File: src/rtl/rv_multi_ctrl_fsm_if.sv
// Memory bus between the multicycle controller and instruction/data memory.
// Ports (via modports):
//   master (controller): MemReq, MemWrite, AdrSrc out; MemReady in
//   slave  (memory)    : MemReq, MemWrite, AdrSrc in;  MemReady out
// Handshake: MemReq acts as valid and MemReady as ready. An access completes
// in the cycle where both are high. The controller holds MemReq, MemWrite
// and AdrSrc stable until that cycle. MemReady while MemReq is low is ignored.
interface rv_multi_ctrl_fsm_if;
  logic MemReq;
  logic MemWrite;
  logic AdrSrc;
  logic MemReady;

  modport master (output MemReq, output MemWrite, output AdrSrc, input MemReady);
  modport slave  (input MemReq, input MemWrite, input AdrSrc, output MemReady);
endinterface

File: src/rtl/rv_multi_ctrl_fsm.sv
// Main control FSM and ALU/immediate decoder for the multicycle RV32I core.
// Ports:
//   clk, reset (async, active-low)
//   op/funct3/funct7b5   instruction fields
//   Zero/Lt/LtU          ALU compare flags for branches
//   bus                  memory request/ready bus (master side)
//   IRWrite..ALUControl  datapath enables and mux selects
//   Trap/TrapCause       sticky halt indication (01 illegal, 10 timeout)
//   state_dbg            current FSM state encoding
module rv_multi_ctrl_fsm #(
  parameter int WAIT_MAX = 16,
  parameter int ALUC_W   = 4,
  parameter int CNT_W    = 8
) (
  input  logic              clk,
  input  logic              reset,
  input  logic [6:0]        op,
  input  logic [2:0]        funct3,
  input  logic              funct7b5,
  input  logic              Zero,
  input  logic              Lt,
  input  logic              LtU,
  rv_multi_ctrl_fsm_if.master bus,
  output logic              IRWrite,
  output logic              PCWrite,
  output logic              RegWrite,
  output logic [2:0]        ImmSrc,
  output logic [1:0]        ALUSrcA,
  output logic [1:0]        ALUSrcB,
  output logic [1:0]        ResultSrc,
  output logic [ALUC_W-1:0] ALUControl,
  output logic              Trap,
  output logic [1:0]        TrapCause,
  output logic [3:0]        state_dbg
);

  typedef enum logic [3:0] {
    S_FETCH, S_DECODE, S_MEMADR, S_MEMRD, S_MEMWB, S_MEMWR, S_EXECR, S_EXECI,
    S_ALUWB, S_BRANCH, S_JAL, S_JALR, S_JALWB, S_LUI, S_AUIPC, S_TRAP
  } state_t;

  localparam logic [6:0] OP_LOAD  = 7'b0000011;
  localparam logic [6:0] OP_STORE = 7'b0100011;
  localparam logic [6:0] OP_R     = 7'b0110011;
  localparam logic [6:0] OP_I     = 7'b0010011;
  localparam logic [6:0] OP_BR    = 7'b1100011;
  localparam logic [6:0] OP_JAL   = 7'b1101111;
  localparam logic [6:0] OP_JALR  = 7'b1100111;
  localparam logic [6:0] OP_LUI   = 7'b0110111;
  localparam logic [6:0] OP_AUIPC = 7'b0010111;

  // Count value at which the next unanswered wait cycle trips the timeout.
  localparam logic [CNT_W-1:0] WAIT_LIM = (WAIT_MAX > 0) ? CNT_W'(WAIT_MAX - 1) : '0;

  state_t           state, state_n;
  logic [CNT_W-1:0] cnt, cnt_n;
  logic [1:0]       cause_q, cause_n;
  logic             illegal, taken, mem_state, timeout;

  function automatic logic [3:0] alu_dec(input logic [2:0] f3, input logic b5, input logic rtype);
    case (f3)
      3'b000:  alu_dec = (rtype && b5) ? 4'h1 : 4'h0;
      3'b001:  alu_dec = 4'h7;
      3'b010:  alu_dec = 4'h5;
      3'b011:  alu_dec = 4'h6;
      3'b100:  alu_dec = 4'h4;
      3'b101:  alu_dec = b5 ? 4'h9 : 4'h8;
      3'b110:  alu_dec = 4'h3;
      default: alu_dec = 4'h2;
    endcase
  endfunction

  // Opcode/funct legality, evaluated while in DECODE.
  always_comb begin
    illegal = 1'b0;
    case (op)
      OP_LOAD:  illegal = (funct3 == 3'b011) || (funct3 == 3'b110) || (funct3 == 3'b111);
      OP_STORE: illegal = funct3[2] || (funct3 == 3'b011);
      OP_R:     illegal = funct7b5 && !((funct3 == 3'b000) || (funct3 == 3'b101));
      OP_I:     illegal = funct7b5 && (funct3 == 3'b001);
      OP_BR:    illegal = (funct3 == 3'b010) || (funct3 == 3'b011);
      OP_JALR:  illegal = (funct3 != 3'b000);
      OP_JAL, OP_LUI, OP_AUIPC: illegal = 1'b0;
      default:  illegal = 1'b1;
    endcase
  end

  always_comb begin
    case (funct3)
      3'b000:  taken = Zero;
      3'b001:  taken = !Zero;
      3'b100:  taken = Lt;
      3'b101:  taken = !Lt;
      3'b110:  taken = LtU;
      3'b111:  taken = !LtU;
      default: taken = 1'b0;
    endcase
  end

  assign mem_state = (state == S_FETCH) || (state == S_MEMRD) || (state == S_MEMWR);
  assign timeout   = (WAIT_MAX > 0) && mem_state && !bus.MemReady && (cnt == WAIT_LIM);

  always_ff @(posedge clk or negedge reset) begin
    if (!reset) begin
      state   <= S_FETCH;
      cnt     <= '0;
      cause_q <= 2'b00;
    end else begin
      state   <= state_n;
      cnt     <= cnt_n;
      cause_q <= cause_n;
    end
  end

  // Next state, wait counter and trap cause.
  always_comb begin
    state_n = state;
    cause_n = cause_q;
    case (state)
      S_FETCH:  if (bus.MemReady) state_n = S_DECODE;
      S_DECODE: begin
        if (illegal) begin
          state_n = S_TRAP;
          cause_n = 2'b01;
        end else begin
          case (op)
            OP_LOAD, OP_STORE: state_n = S_MEMADR;
            OP_R:              state_n = S_EXECR;
            OP_I:              state_n = S_EXECI;
            OP_BR:             state_n = S_BRANCH;
            OP_JAL:            state_n = S_JAL;
            OP_JALR:           state_n = S_JALR;
            OP_LUI:            state_n = S_LUI;
            default:           state_n = S_AUIPC;
          endcase
        end
      end
      S_MEMADR: state_n = op[5] ? S_MEMWR : S_MEMRD;
      S_MEMRD:  if (bus.MemReady) state_n = S_MEMWB;
      S_MEMWR:  if (bus.MemReady) state_n = S_FETCH;
      S_EXECR, S_EXECI, S_JAL, S_LUI, S_AUIPC: state_n = S_ALUWB;
      S_JALR:   state_n = S_JALWB;
      S_TRAP:   state_n = S_TRAP;
      default:  state_n = S_FETCH;
    endcase
    if (timeout) begin
      state_n = S_TRAP;
      cause_n = 2'b10;
    end

    cnt_n = cnt;
    if (state_n != state) cnt_n = '0;
    else if (mem_state && !bus.MemReady && (cnt != '1)) cnt_n = cnt + 1'b1;
  end

  // Datapath controls. Every output is held at 0 while reset is asserted so
  // that an access in flight is dropped in the same cycle.
  always_comb begin
    bus.MemReq   = 1'b0;
    bus.MemWrite = 1'b0;
    bus.AdrSrc   = 1'b0;
    IRWrite      = 1'b0;
    PCWrite      = 1'b0;
    RegWrite     = 1'b0;
    ImmSrc       = 3'b000;
    ALUSrcA      = 2'b00;
    ALUSrcB      = 2'b00;
    ResultSrc    = 2'b00;
    ALUControl   = '0;
    Trap         = 1'b0;
    TrapCause    = cause_q;
    case (state)
      S_FETCH: begin
        bus.MemReq = 1'b1;
        ALUSrcB    = 2'b10;
        ResultSrc  = 2'b10;
        IRWrite    = bus.MemReady;
        PCWrite    = bus.MemReady;
      end
      S_DECODE: begin
        ALUSrcA = 2'b01;
        ALUSrcB = 2'b01;
        // JAL's target is formed here too, so it needs the J immediate.
        ImmSrc  = (op == OP_JAL) ? 3'b011 : 3'b010;
      end
      S_MEMADR: begin
        ALUSrcA = 2'b10;
        ALUSrcB = 2'b01;
        ImmSrc  = op[5] ? 3'b001 : 3'b000;
      end
      S_MEMRD: begin
        bus.MemReq = 1'b1;
        bus.AdrSrc = 1'b1;
      end
      S_MEMWB: begin
        ResultSrc = 2'b01;
        RegWrite  = 1'b1;
      end
      S_MEMWR: begin
        bus.MemReq   = 1'b1;
        bus.MemWrite = 1'b1;
        bus.AdrSrc   = 1'b1;
      end
      S_EXECR: begin
        ALUSrcA    = 2'b10;
        ALUControl = ALUC_W'(alu_dec(funct3, funct7b5, 1'b1));
      end
      S_EXECI: begin
        ALUSrcA    = 2'b10;
        ALUSrcB    = 2'b01;
        ALUControl = ALUC_W'(alu_dec(funct3, funct7b5, 1'b0));
      end
      S_ALUWB:  RegWrite = 1'b1;
      S_BRANCH: begin
        ALUSrcA    = 2'b10;
        ALUControl = ALUC_W'(4'h1);
        PCWrite    = taken;
      end
      S_JAL: begin
        ALUSrcA = 2'b01;
        ALUSrcB = 2'b10;
        PCWrite = 1'b1;
      end
      S_JALR: begin
        ALUSrcA = 2'b10;
        ALUSrcB = 2'b01;
      end
      S_JALWB: begin
        ALUSrcA   = 2'b01;
        ALUSrcB   = 2'b10;
        ResultSrc = 2'b10;
        RegWrite  = 1'b1;
        PCWrite   = 1'b1;
      end
      S_LUI: begin
        ALUSrcB    = 2'b01;
        ImmSrc     = 3'b100;
        ALUControl = ALUC_W'(4'hA);
      end
      S_AUIPC: begin
        ALUSrcA = 2'b01;
        ALUSrcB = 2'b01;
        ImmSrc  = 3'b100;
      end
      default: Trap = 1'b1;
    endcase
    if (!reset) begin
      bus.MemReq   = 1'b0;
      bus.MemWrite = 1'b0;
      bus.AdrSrc   = 1'b0;
      IRWrite      = 1'b0;
      PCWrite      = 1'b0;
      RegWrite     = 1'b0;
      ImmSrc       = 3'b000;
      ALUSrcA      = 2'b00;
      ALUSrcB      = 2'b00;
      ResultSrc    = 2'b00;
      ALUControl   = '0;
      Trap         = 1'b0;
      TrapCause    = 2'b00;
    end
  end

  assign state_dbg = state;

endmodule

File: src/flat_wrapper.sv
// flat-port wrapper written by rule: the top's interface ports become plain ports
module rv_multi_ctrl_fsm_flat 
#(
  parameter int WAIT_MAX = 16,
  parameter int ALUC_W   = 4,
  parameter int CNT_W    = 8
)
  (clk, reset, op, funct3, funct7b5, Zero, Lt, LtU, IRWrite, PCWrite, RegWrite, ImmSrc, ALUSrcA, ALUSrcB, ResultSrc, ALUControl, Trap, TrapCause, state_dbg, bus_MemReq, bus_MemWrite, bus_AdrSrc, bus_MemReady);
  rv_multi_ctrl_fsm_if bus_i ();
  input  logic clk;
  input  logic reset;
  input  logic [6:0] op;
  input  logic [2:0] funct3;
  input  logic funct7b5;
  input  logic Zero;
  input  logic Lt;
  input  logic LtU;
  output logic IRWrite;
  output logic PCWrite;
  output logic RegWrite;
  output logic [2:0] ImmSrc;
  output logic [1:0] ALUSrcA;
  output logic [1:0] ALUSrcB;
  output logic [1:0] ResultSrc;
  output logic [ALUC_W-1:0] ALUControl;
  output logic Trap;
  output logic [1:0] TrapCause;
  output logic [3:0] state_dbg;
  output wire logic [$bits(bus_i.MemReq)-1:0] bus_MemReq;
  output wire logic [$bits(bus_i.MemWrite)-1:0] bus_MemWrite;
  output wire logic [$bits(bus_i.AdrSrc)-1:0] bus_AdrSrc;
  input wire logic [$bits(bus_i.MemReady)-1:0] bus_MemReady;
  assign bus_MemReq = bus_i.MemReq;
  assign bus_MemWrite = bus_i.MemWrite;
  assign bus_AdrSrc = bus_i.AdrSrc;
  assign bus_i.MemReady = bus_MemReady;
  rv_multi_ctrl_fsm #(.WAIT_MAX(WAIT_MAX), .ALUC_W(ALUC_W), .CNT_W(CNT_W)) u_core (.clk(clk), .reset(reset), .op(op), .funct3(funct3), .funct7b5(funct7b5), .Zero(Zero), .Lt(Lt), .LtU(LtU), .bus(bus_i), .IRWrite(IRWrite), .PCWrite(PCWrite), .RegWrite(RegWrite), .ImmSrc(ImmSrc), .ALUSrcA(ALUSrcA), .ALUSrcB(ALUSrcB), .ResultSrc(ResultSrc), .ALUControl(ALUControl), .Trap(Trap), .TrapCause(TrapCause), .state_dbg(state_dbg));
endmodule
File: config.mk
export PLATFORM = asap7
export DESIGN_NAME = rv_multi_ctrl_fsm_flat
export DESIGN_NICKNAME = d
export VERILOG_FILES = /design/src/rtl/rv_multi_ctrl_fsm_if.sv /design/src/rtl/rv_multi_ctrl_fsm.sv /design/src/flat_wrapper.sv
export SDC_FILE = /design/constraint.sdc
export NUM_CORES = 1
export LEC_CHECK = 0
export ABC_AREA = 0
export BUFFER_PORTS_ARGS = -buffer_cell BUFx2_ASAP7_75t_R
export CORE_ASPECT_RATIO = 1.25
export CORE_MARGIN = 1.5
export CORE_UTILIZATION = 62
export CORNER = TC
export CTS_BUF_LIST = BUFx4_ASAP7_75t_R BUFx8_ASAP7_75t_R
export CTS_CLUSTER_DIAMETER = 40
export CTS_CLUSTER_SIZE = 28
export DETAILED_ROUTE_END_ITERATION = 12
export PLACE_DENSITY_LB_ADDON = 0.3
export REMOVE_ABC_BUFFERS = 1
export SKIP_CTS_REPAIR_TIMING = 1
export SLEW_MARGIN = 40
export SYNTH_ARGS = -nofsm -noshare
export SYNTH_HDL_FRONTEND = slang
export SYNTH_SLANG_ARGS = --single-unit
File: constraint.sdc
# times in ps, capacitances in fF
create_clock -name clk -period 750 [get_ports clk]
set_input_delay 75 -clock clk [delete_from_list [all_inputs] [get_ports clk]]
set_output_delay 75 -clock clk [all_outputs]
set_load 1 [all_outputs]
==> summary.txt, run 1 <==
outcome = finished, final reports clean
CP Max Fanout = 18
Setup TNS Final = 0 ps
Post-DRT Antenna Nets = 0
Ys Warns = 1
# fillers = 245
Die ar. = 91.5 sq um
Die W = 8.86 um
final setup violation count = 0
vias in the first global route = 2224
CTS root buffer = BUFx4
GP Congestion = 0.540
register area = 5.31 sq um
Placeable Area = 40.9 sq um
Clk Latency, worst-skew pair = 49 ps
Worst-Margin Slew = 182 ps
slowest library cell on the worst path = DFFASRHQNx1
CTS sink cnt = 14
largest net degree at the start of global routing = 31
# IOs = 43
Layout area overhead = 16.3%
remaining routing DRC violations = 0
clock buffer depth = 2
CP Class = flip-flop to output pin
Worst slew margin = 43.2%
Clock Skew = 2.12 ps
Die Y = 10.3 um
CTS tree = built
drt wl/cell = 1.86 um
Worst setup SP type = flip-flop
CP Capture Type = output pin
vias = 2304
GRT Util Overall = 8.09%
DRT Pass-1 Iters = 5
synth unique cells = 39
LEAKAGE = 24.8 nW
Multi-input gate area = 19.0 sq um
sequential-to-total area share from yosys stat = 19.9%
Clk pin slew, worst setup/hold paths = 18 ps
design area = 30.9 sq um
global-route wire length before repair = 982 um
dpl cell area = 30.5 sq um
Final Hold Fails = 0
drt total wl = 596 um
starting DRC count in detailed routing = 48
H-tree levels = 1
Rows = 26
number of CTS-inserted buffers = 3
grt ovf = 0
Peak VDD IR = 0.00258 V
IO buf count = 42
RSZ-0062 raised after global routing = false
Max stage delay on crit path = 116 ps
Slew Limit Fails = 0
Tmin final = 459 ps
routed vias/inst = 7.18
Mean Syn Cell Area = 0.120 sq um
max_cap viols = 0
final period utilization = 61.2%
Seq cells post-synth = 14
antenna fix cells = 0
Crit path max-delay family = flip-flops
FMAX = 2180 MHz
dpl hpwl = 489 um
Final nets = 287
Hold WC Path Type = input port to async pin
Pwr Density = 5620 nW/um^2
initial core utilization = 65.0%
fraction of layout cells with a size suffix above 1 = 40.9%
Mapped Area = 26.6 sq um
worst path required time = 675 ps
CP cell instances = INVx2 -> AND2x2 -> AND5x1 -> OR2x2 -> AO221x1 -> AO21x1 -> BUFx2
Critical path buffers and inverters = 2
Synth Instances = 222
CP arrival = 384 ps
==> per-stage QoR <==
step | instances | power, mW | hold slack, ps | util, % | setup slack (ps)
global route | 321 | 0.181 | 40.2 | 75.6 | 278
floorplan | 223 | 0.128 | 53.8 | - | 370
detailed placement | 317 | 0.155 | 70.6 | 74.4 | 337
global placement | 317 | 0.154 | 70.2 | 74.4 | 344
finish | 321 | 0.174 | 38.3 | 75.6 | 291
CTS | 321 | 0.174 | 39.5 | 75.6 | 293
==> power by group <==
part	leakage, nW	switching, mW	internal, mW
logic	22.0	0.0600	0.0560
registers	2.13	0.0186	0.0205
clock network	0.597	0.00722	0.0116
total	24.8	0.0858	0.0881
==> per-layer routing <==
layer | vias up | track usage, % | routed length, um
M1 | 908 | - | -
M2 | 1227 | 13.2 | 171
M5 | 0 | 3.24 | 25
M7 | - | 0 | 0
M3 | 138 | 20.1 | 359
M6 | 0 | 0 | 0
M4 | 31 | 1.63 | 40
==> synth_stat cells (all sizes together) <==
cell | n | share of area (%)
INV | 21 | 3.8
AND3 | 20 | 7.0
AND2 | 18 | 5.9
AO21 | 18 | 5.9
AND4 | 14 | 5.4
DFFASRHQN | 14 | 20
OA211 | 13 | 5.7
BUF | 12 | 4.9
NAND2 | 10 | 3.3
OR3 | 9 | 3.0
OA21 | 8 | 3.1
NOR2 | 6 | 2.0
OR4 | 6 | 2.3
OAI21 | 5 | 2.2
OR2 | 5 | 1.6
XNOR2 | 5 | 3.1
AO32 | 4 | 1.8
OA31 | 4 | 3.3
OR5 | 4 | 1.8
XOR2 | 4 | 2.4
AND5 | 3 | 1.3
AO22 | 3 | 1.5
AOI211 | 3 | 2.0
AOI21 | 3 | 1.3
NOR3 | 3 | 1.8
AO221 | 2 | 1.1
AO211 | 1 | 0.88
AOI22 | 1 | 0.55
NAND3 | 1 | 0.60
OAI22 | 1 | 0.55
TIEHI | 1 | 0.16
==> final cells by class <==
class,count,area share (%)
Tap cell,52,4.90
Sequential cell,14,17.2
Tie cell,14,1.98
Clock buffer,4,1.56
Timing Repair Buffer,42,9.90
Multi-Input combinational cell,174,61.3
Inverter,21,3.25
==> state kept, by name, summed over array words and instances (netlist names) <==
name and cells:
u_core.cnt 8, u_core.state_dbg 4, u_core.cause_q 2
==> final timing paths <==
kind | startpoint | end | slack [ps] | depth (start not counted)
worst min-delay path | reset | u_core.cnt[3] | 38 | 1
min in group clk | u_core.cause_q[1] | u_core.cause_q[1] | 70 | 2
worst max register to register | u_core.state_dbg[0] | u_core.cnt[0] | 329 | 7
worst min register to register | u_core.cause_q[1] | u_core.cause_q[1] | 70 | 2
max in group asynchronous | reset | u_core.state_dbg[1] | 684 | 1
worst max-delay path | u_core.state_dbg[2] | ALUControl[0] | 291 | 7
==> cells in the final DEF, fill, tap and decap left out, types with 5 or more instances in the layout <==
cell	instances
OA211x2	13
OAI21x1	5
INVx1	16
AND4x1	13
OA21x2	8
BUFx2	42
DFFASRHQNx1	14
TIEHIx1	14
NOR2x1	6
OR2x2	5
AND2x2	18
OR3x1	9
OR4x1	6
AO21x1	18
AND3x1	19
NAND2x1	10
==> cell families (layout without fill, tap and decap cells) <==
| logic type | count (synthesis) | count (layout) | share of synthesized area [%] |
|---|---|---|---|
| xor+xnor | 9 | 9 | 5.48 |
| compound gates | 66 | 66 | 29.8 |
| flops | 14 | 14 | 19.9 |
| other cells | 1 | 14 | 0.164 |
| buf+inv | 33 | 67 | 8.66 |
| simple gates | 99 | 99 | 36.0 |
Note: power is estimated with default switching activity, not from simulation.
==> run 2, diff against run 1 <==
--- a/config.mk
+++ b/config.mk
@@ -9,7 +9,7 @@
 export BUFFER_PORTS_ARGS = -buffer_cell BUFx2_ASAP7_75t_R
 export CORE_ASPECT_RATIO = 1.25
 export CORE_MARGIN = 1.5
-export CORE_UTILIZATION = 62
+export CORE_UTILIZATION = 57
 export CORNER = TC
 export CTS_BUF_LIST = BUFx4_ASAP7_75t_R BUFx8_ASAP7_75t_R
 export CTS_CLUSTER_DIAMETER = 40
==> constraint.sdc (replaced) <==
# times in ps, capacitances in fF
create_clock -name clk -period 445 [get_ports clk]
set_input_delay 44.5 -clock clk [delete_from_list [all_inputs] [get_ports clk]]
set_output_delay 44.5 -clock clk [all_outputs]
set_load 1 [all_outputs]
==> run 2 against run 1 <==
Clock skew grew 1.1 ps. Total power grew 74%. Clock power grew 71%. Global-route usage shrank 0.50 points. Via count grew 3.0%. Critical path depth is the same. Register-to-register slack lost 250 ps. Core utilization shrank 4.3 points. First-iteration DRC count grew 40%.
==> summary.txt, run 2 (synthesis results as in run 1) <==
outcome = finished, final reports clean
Layout area overhead = 18.1%
PnR worst setup slack = 56.1 ps (-235 ps)
Clock power frac = 10.7% (about the same)
Die W = 9.11 um (+2.8%)
Worst slew margin = 61.5% (+18 points)
DRT Pass-1 Iters = 4 (-1)
vias = 2372 (+3.0%)
antenna fix cells = 0 (unchanged)
Tmin final = 389 ps
P_sw = 0.149 mW (+74%)
Crit path max-delay family = flip-flops
Rows = 27 (+3.8%)
R2R Setup Slk = 77 ps (-253 ps)
r2r startpoint = u_core.state_dbg[0]
Hold WC Path Type = input port to async pin
Pwr Density = 9640 nW/um^2 (+71%)
Non-Filler Instances = 328 (+2.2%)
RSZ-0062 raised after global routing = false
Worst setup SP type = flip-flop
grt ovf = 0 (unchanged)
GRT Util Overall = 7.59% (-0.50 points)
Peak VDD IR = 0.00205 V (-20%)
dpl hpwl = 480 um (-1.9%)
Placed Cells = 324 (+2.2%)
Post-DRT Antenna Nets = 0 (unchanged)
Final nets = 292 (+1.7%)
drt wl/cell = 1.81 um (-2.5%)
CTS sink cnt = 14 (unchanged)
vias in the first global route = 2233 (+0.40%)
CTS tree = built
CP cell instances = INVx2 -> AND2x2 -> AND5x1 -> OR2x2 -> AO221x1 -> AO21x1 -> BUFx2
Setup TNS Final = 0 ps (unchanged)
Worst-Margin Slew = 123 ps (-58.3 ps)
final period utilization = 87.4%
initial core utilization = 60.3% (-4.6 points)
internal power = 0.154 mW (+75%)
clock buffer depth = 2 (unchanged)
slowest library cell on the worst path = DFFASRHQNx1
Die Y = 10.6 um (+3.1%)
Largest Register = u_core.cnt
global-route wire length before repair = 970 um (-1.2%)
Clock Skew = 3.21 ps (+1.08 ps)
most frequent cells in the layout = BUFx2, AND3x1, AND2x2, AO21x1, INVx1
H-tree levels = 1 (unchanged)
CTS root buffer = BUFx4
starting DRC count in detailed routing = 67 (+40%)
max_cap viols = 0 (unchanged)
Placeable Area = 44.1 sq um (+7.7%)
max reg flops = 8 (unchanged)
sequential power share = 16.1% (-6.4 points)
Die ar. = 96.9 sq um (+6.0%)
Clk pin slew, worst setup/hold paths = 18 ps (about the same)
Clk Latency, worst-skew pair = 50 ps (about the same)
Crit Reg-Reg Endpoint = u_core.cnt[0]
DP Worst Slack = 82.4 ps (-254 ps)
FMAX = 2570 MHz
Reg2Reg Depth = 7 (unchanged)
GP Congestion = 0.526 (-2.6%)
commonest non-fill, non-tap cell in the layout = BUFx2
CP Max Fanout = 11 (-7)
CP Class = flip-flop to output pin
CP arrival = 344 ps (-40 ps)
Logic pwr share = 73.2% (+6.5 points)
IO buf count = 42 (unchanged)
Final Hold Fails = 0 (unchanged)
Switching Fraction = 49.2% (-0.14 points)
Max stage delay on crit path = 97 ps (-19 ps)
Critical path buffers and inverters = 2 (unchanged)
CP Capture Type = output pin
number of CTS-inserted buffers = 3 (unchanged)
cell count along the critical path = 7 (unchanged)
# IOs = 43 (unchanged)
LEAKAGE = 25.4 nW (+2.5%)
largest net degree at the start of global routing = 31 (unchanged)
Slew Limit Fails = 0 (unchanged)
routed vias/inst = 7.23 (+0.75%)
worst path required time = 401 ps (-275 ps)
remaining routing DRC violations = 0 (unchanged)
drt total wl = 594 um (-0.34%)
fraction of layout cells with a size suffix above 1 = 42.0% (+1.1 points)
final setup violation count = 0 (unchanged)
==> run 2: cell count changes in the layout (fill, tap and decap cells not counted) <==
cell	change
BUFx3	+5
==> run 2: final cells by class <==
type	instances	area (sq um)
fillers	259	12.7
repair buffers	47	3.50
tie cells	14	0.612
clock buffers	4	0.481
multi-input cells	174	19.0
inverters	21	1.01
well taps	54	1.57
flip-flops and latches	14	5.31
==> run 2: power by group through the flow <==
stage	registers (mW)	logic [mW]	clock network [mW]
6_report	0.0488	0.222	0.0323
5_1_grt	0.0494	0.231	0.0337
4_1_cts	0.0488	0.221	0.0323
3_5_place_dp	0.0497	0.220	0
3_3_place_gp	0.0492	0.219	0
2_1_floorplan	0.0618	0.154	0
==> run 2: layer usage <==
layer  GRT usage, %  wire [um]  vias to the layer above
M3             18.8        349                      135
M2             13.7        184                     1286
M6                0          0                        0
M5             1.96         18                        0
M1                -          -                      918
M4             1.40         42                       33
M7                0          0                        -
==> run 2: how the worst max path moves through the flow <==
stage	endpoint	slack [ps]	from
2_1_floorplan	u_core.cnt[0]	65	u_core.state_dbg[1]
3_3_place_gp	u_core.cnt[6]	86	u_core.state_dbg[1]
3_5_place_dp	u_core.cnt[5]	82	u_core.state_dbg[2]
4_1_cts	ALUControl[0]	56	u_core.state_dbg[2]
5_1_grt	ALUControl[0]	49	u_core.state_dbg[2]
6_report	ALUControl[0]	56	u_core.state_dbg[2]
==> run 2: per-stage QoR <==
| stage | power, mW | cell area (sq um) | utilization [%] | hold WS (ps) |
|---|---|---|---|---|
| 2_1_floorplan | 0.216 | 25.9 | - | 23.3 |
| 3_3_place_gp | 0.268 | 31.0 | 70.2 | 64.9 |
| 3_5_place_dp | 0.270 | 31.0 | 70.2 | 65.0 |
| 4_1_cts | 0.302 | 31.4 | 71.3 | 9.93 |
| 5_1_grt | 0.314 | 31.4 | 71.3 | 11.6 |
| 6_report | 0.303 | 31.4 | 71.3 | 7.97 |
==> run 3, diff against run 2 <==
--- a/config.mk
+++ b/config.mk
@@ -15,7 +15,7 @@
 export CTS_CLUSTER_DIAMETER = 40
 export CTS_CLUSTER_SIZE = 28
 export DETAILED_ROUTE_END_ITERATION = 12
-export PLACE_DENSITY_LB_ADDON = 0.3
+export PLACE_DENSITY_LB_ADDON = 0.08
 export REMOVE_ABC_BUFFERS = 1
 export SKIP_CTS_REPAIR_TIMING = 1
 export SLEW_MARGIN = 40
==> run 3 against run 2 <==
Non-clock buffer count unchanged. Count of clock-buffer cells in the layout down 1. Register-to-register slack worse by 4 ps. Sequential share of layout area up 0.095 points. Via count up 0.46%. Final cell count down 0.30%.
==> summary.txt, run 3 (synthesis results as in run 1) <==
remaining routing DRC violations = 0 (unchanged)
Largest Register = u_core.cnt
Slew Limit Fails = 0 (unchanged)
CP arrival = 342 ps (-3 ps)
worst path required time = 401 ps (about the same)
drt total wl = 608 um (+2.4%)
GRT Util Overall = 7.76% (+0.16 points)
Reg2Reg Depth = 8 (+1)
CP Class = flip-flop to output pin
Crit Reg-Reg Endpoint = u_core.cnt[6]
H-tree levels = 1 (unchanged)
number of CTS-inserted buffers = 3 (unchanged)
CP Max Fanout = 10 (-1)
DRT Pass-1 Iters = 3 (-1)
IO buf count = 42 (unchanged)
FMAX = 2590 MHz (+0.65%)
max reg flops = 8 (unchanged)
LEAKAGE = 25.1 nW (-0.97%)
most frequent cells in the layout = BUFx2, AND3x1, AND2x2, AO21x1, INVx1
drt wl/cell = 1.86 um (+2.7%)
Placeable Area = 44.1 sq um (unchanged)
Crit path max-delay family = simple AND/OR/NAND/NOR gates
Post-DRT Antenna Nets = 0 (unchanged)
routed vias/inst = 7.29 (+0.77%)
# IOs = 43 (unchanged)
slowest library cell on the worst path = DFFASRHQNx1
global-route wire length before repair = 979 um (+0.93%)
Clock Skew = 2.30 ps (-0.903 ps)
Die W = 9.11 um (unchanged)
utilization after layout = 70.9% (-0.40 points)
Clk Latency, worst-skew pair = 49 ps (-2 ps)
vias = 2383 (+0.46%)
grt ovf = 0 (unchanged)
initial core utilization = 60.3% (unchanged)
R2R Setup Slk = 73 ps (-4 ps)
GP Congestion = 0.553 (+5.0%)
antenna fix cells = 0 (unchanged)
Worst-Margin Slew = 115 ps (-8.01 ps)
Worst setup SP type = flip-flop
CTS root buffer = BUFx4
Worst slew margin = 64.0% (+2.5 points)
clock buffer depth = 2 (unchanged)
Final nets = 292 (unchanged)
max_cap viols = 0 (unchanged)
commonest non-fill, non-tap cell in the layout = BUFx2
CTS tree = built
CP Capture Type = output pin
Critical path buffers and inverters = 2 (unchanged)
RSZ-0062 raised after global routing = false
CTS sink cnt = 14 (unchanged)
CP cell instances = INVx2 -> AND2x2 -> AND5x1 -> OR2x2 -> AO221x1 -> AO21x1 -> BUFx2
Max stage delay on crit path = 95 ps (-2 ps)
Clk pin slew, worst setup/hold paths = 18 ps (about the same)
Rows = 27 (unchanged)
Die ar. = 96.9 sq um (unchanged)
final setup violation count = 0 (unchanged)
Pwr Density = 9400 nW/um^2 (-2.5%)
outcome = finished, final reports clean
Peak VDD IR = 0.00216 V (+5.5%)
Tmin final = 386 ps (-2.51 ps)
final period utilization = 86.8% (-0.56 points)
Setup TNS Final = 0 ps (unchanged)
Layout area overhead = 17.5%
dpl hpwl = 488 um (+1.6%)
fraction of layout cells with a size suffix above 1 = 41.8% (-0.21 points)
Hold WC Path Type = input port to async pin
Die Y = 10.6 um (unchanged)
vias in the first global route = 2274 (+1.8%)
Final Hold Fails = 0 (unchanged)
starting DRC count in detailed routing = 53 (-21%)
largest net degree at the start of global routing = 31 (unchanged)
r2r startpoint = u_core.state_dbg[0]
run 3: power breakdown:
part | internal (mW) | switching (mW)
Sequential | 0.0345 | 0.0121
Combinational | 0.100 | 0.124
Clock | 0.0122 | 0.0113
Total | 0.147 | 0.147
run 3: area by class of cell:
type	instances	area, sq um
multi-input cells	174	19.0
fillers	270	12.8
flip-flops and latches	14	5.31
repair buffers	47	3.50
well taps	54	1.57
inverters	21	1.01
tie cells	14	0.612
clock buffers	3	0.306
run 3: per-stage QoR:
step / setup slack, ps / hold WS, ps / power, mW / instances / cell area, sq um
floorplan: 65.0 / 23.3 / 0.216 / 223 / 25.9
global placement: 78.4 / 65.0 / 0.269 / 324 / 31.0
detailed placement: 76.2 / 64.5 / 0.269 / 324 / 31.0
CTS: 57.5 / 10.3 / 0.293 / 327 / 31.3
global route: 47.1 / 10.4 / 0.305 / 327 / 31.3
finish: 58.7 / 7.79 / 0.294 / 327 / 31.3
run 3: metal layers:
metal / part of all wire [%] / vias to the layer above / global-route usage [%] / wire length [um]
M2: 30 / 1309 / 13.1 / 180
M7: 0 / - / 0 / 0
M5: 3.3 / 0 / 2.23 / 20
M4: 8.2 / 29 / 2.05 / 50
M3: 59 / 129 / 19.4 / 357
M1: - / 916 / - / -
M6: 0 / 0 / 0 / 0
run 3: worst max path at each step:
stage | start | to | slack (ps) | cells past startpoint
floorplan | u_core.state_dbg[1] | u_core.cnt[0] | 65 | 7
global placement | u_core.state_dbg[0] | u_core.cnt[6] | 78 | 8
detailed placement | u_core.state_dbg[0] | u_core.cnt[6] | 76 | 8
CTS | u_core.state_dbg[2] | ALUControl[0] | 58 | 7
global route | u_core.state_dbg[2] | ALUControl[0] | 47 | 7
finish | u_core.state_dbg[2] | ALUControl[0] | 59 | 7
run 3: worst reg2reg max path: stages, from the launching register on:
cell	delay [ps]
DFFASRHQNx1	99
BUFx3	43
AND2x2	26
AND3x1	30
OA31x2	35
AO211x2	26
OA31x2	29
OA31x2	36
OA211x2	33
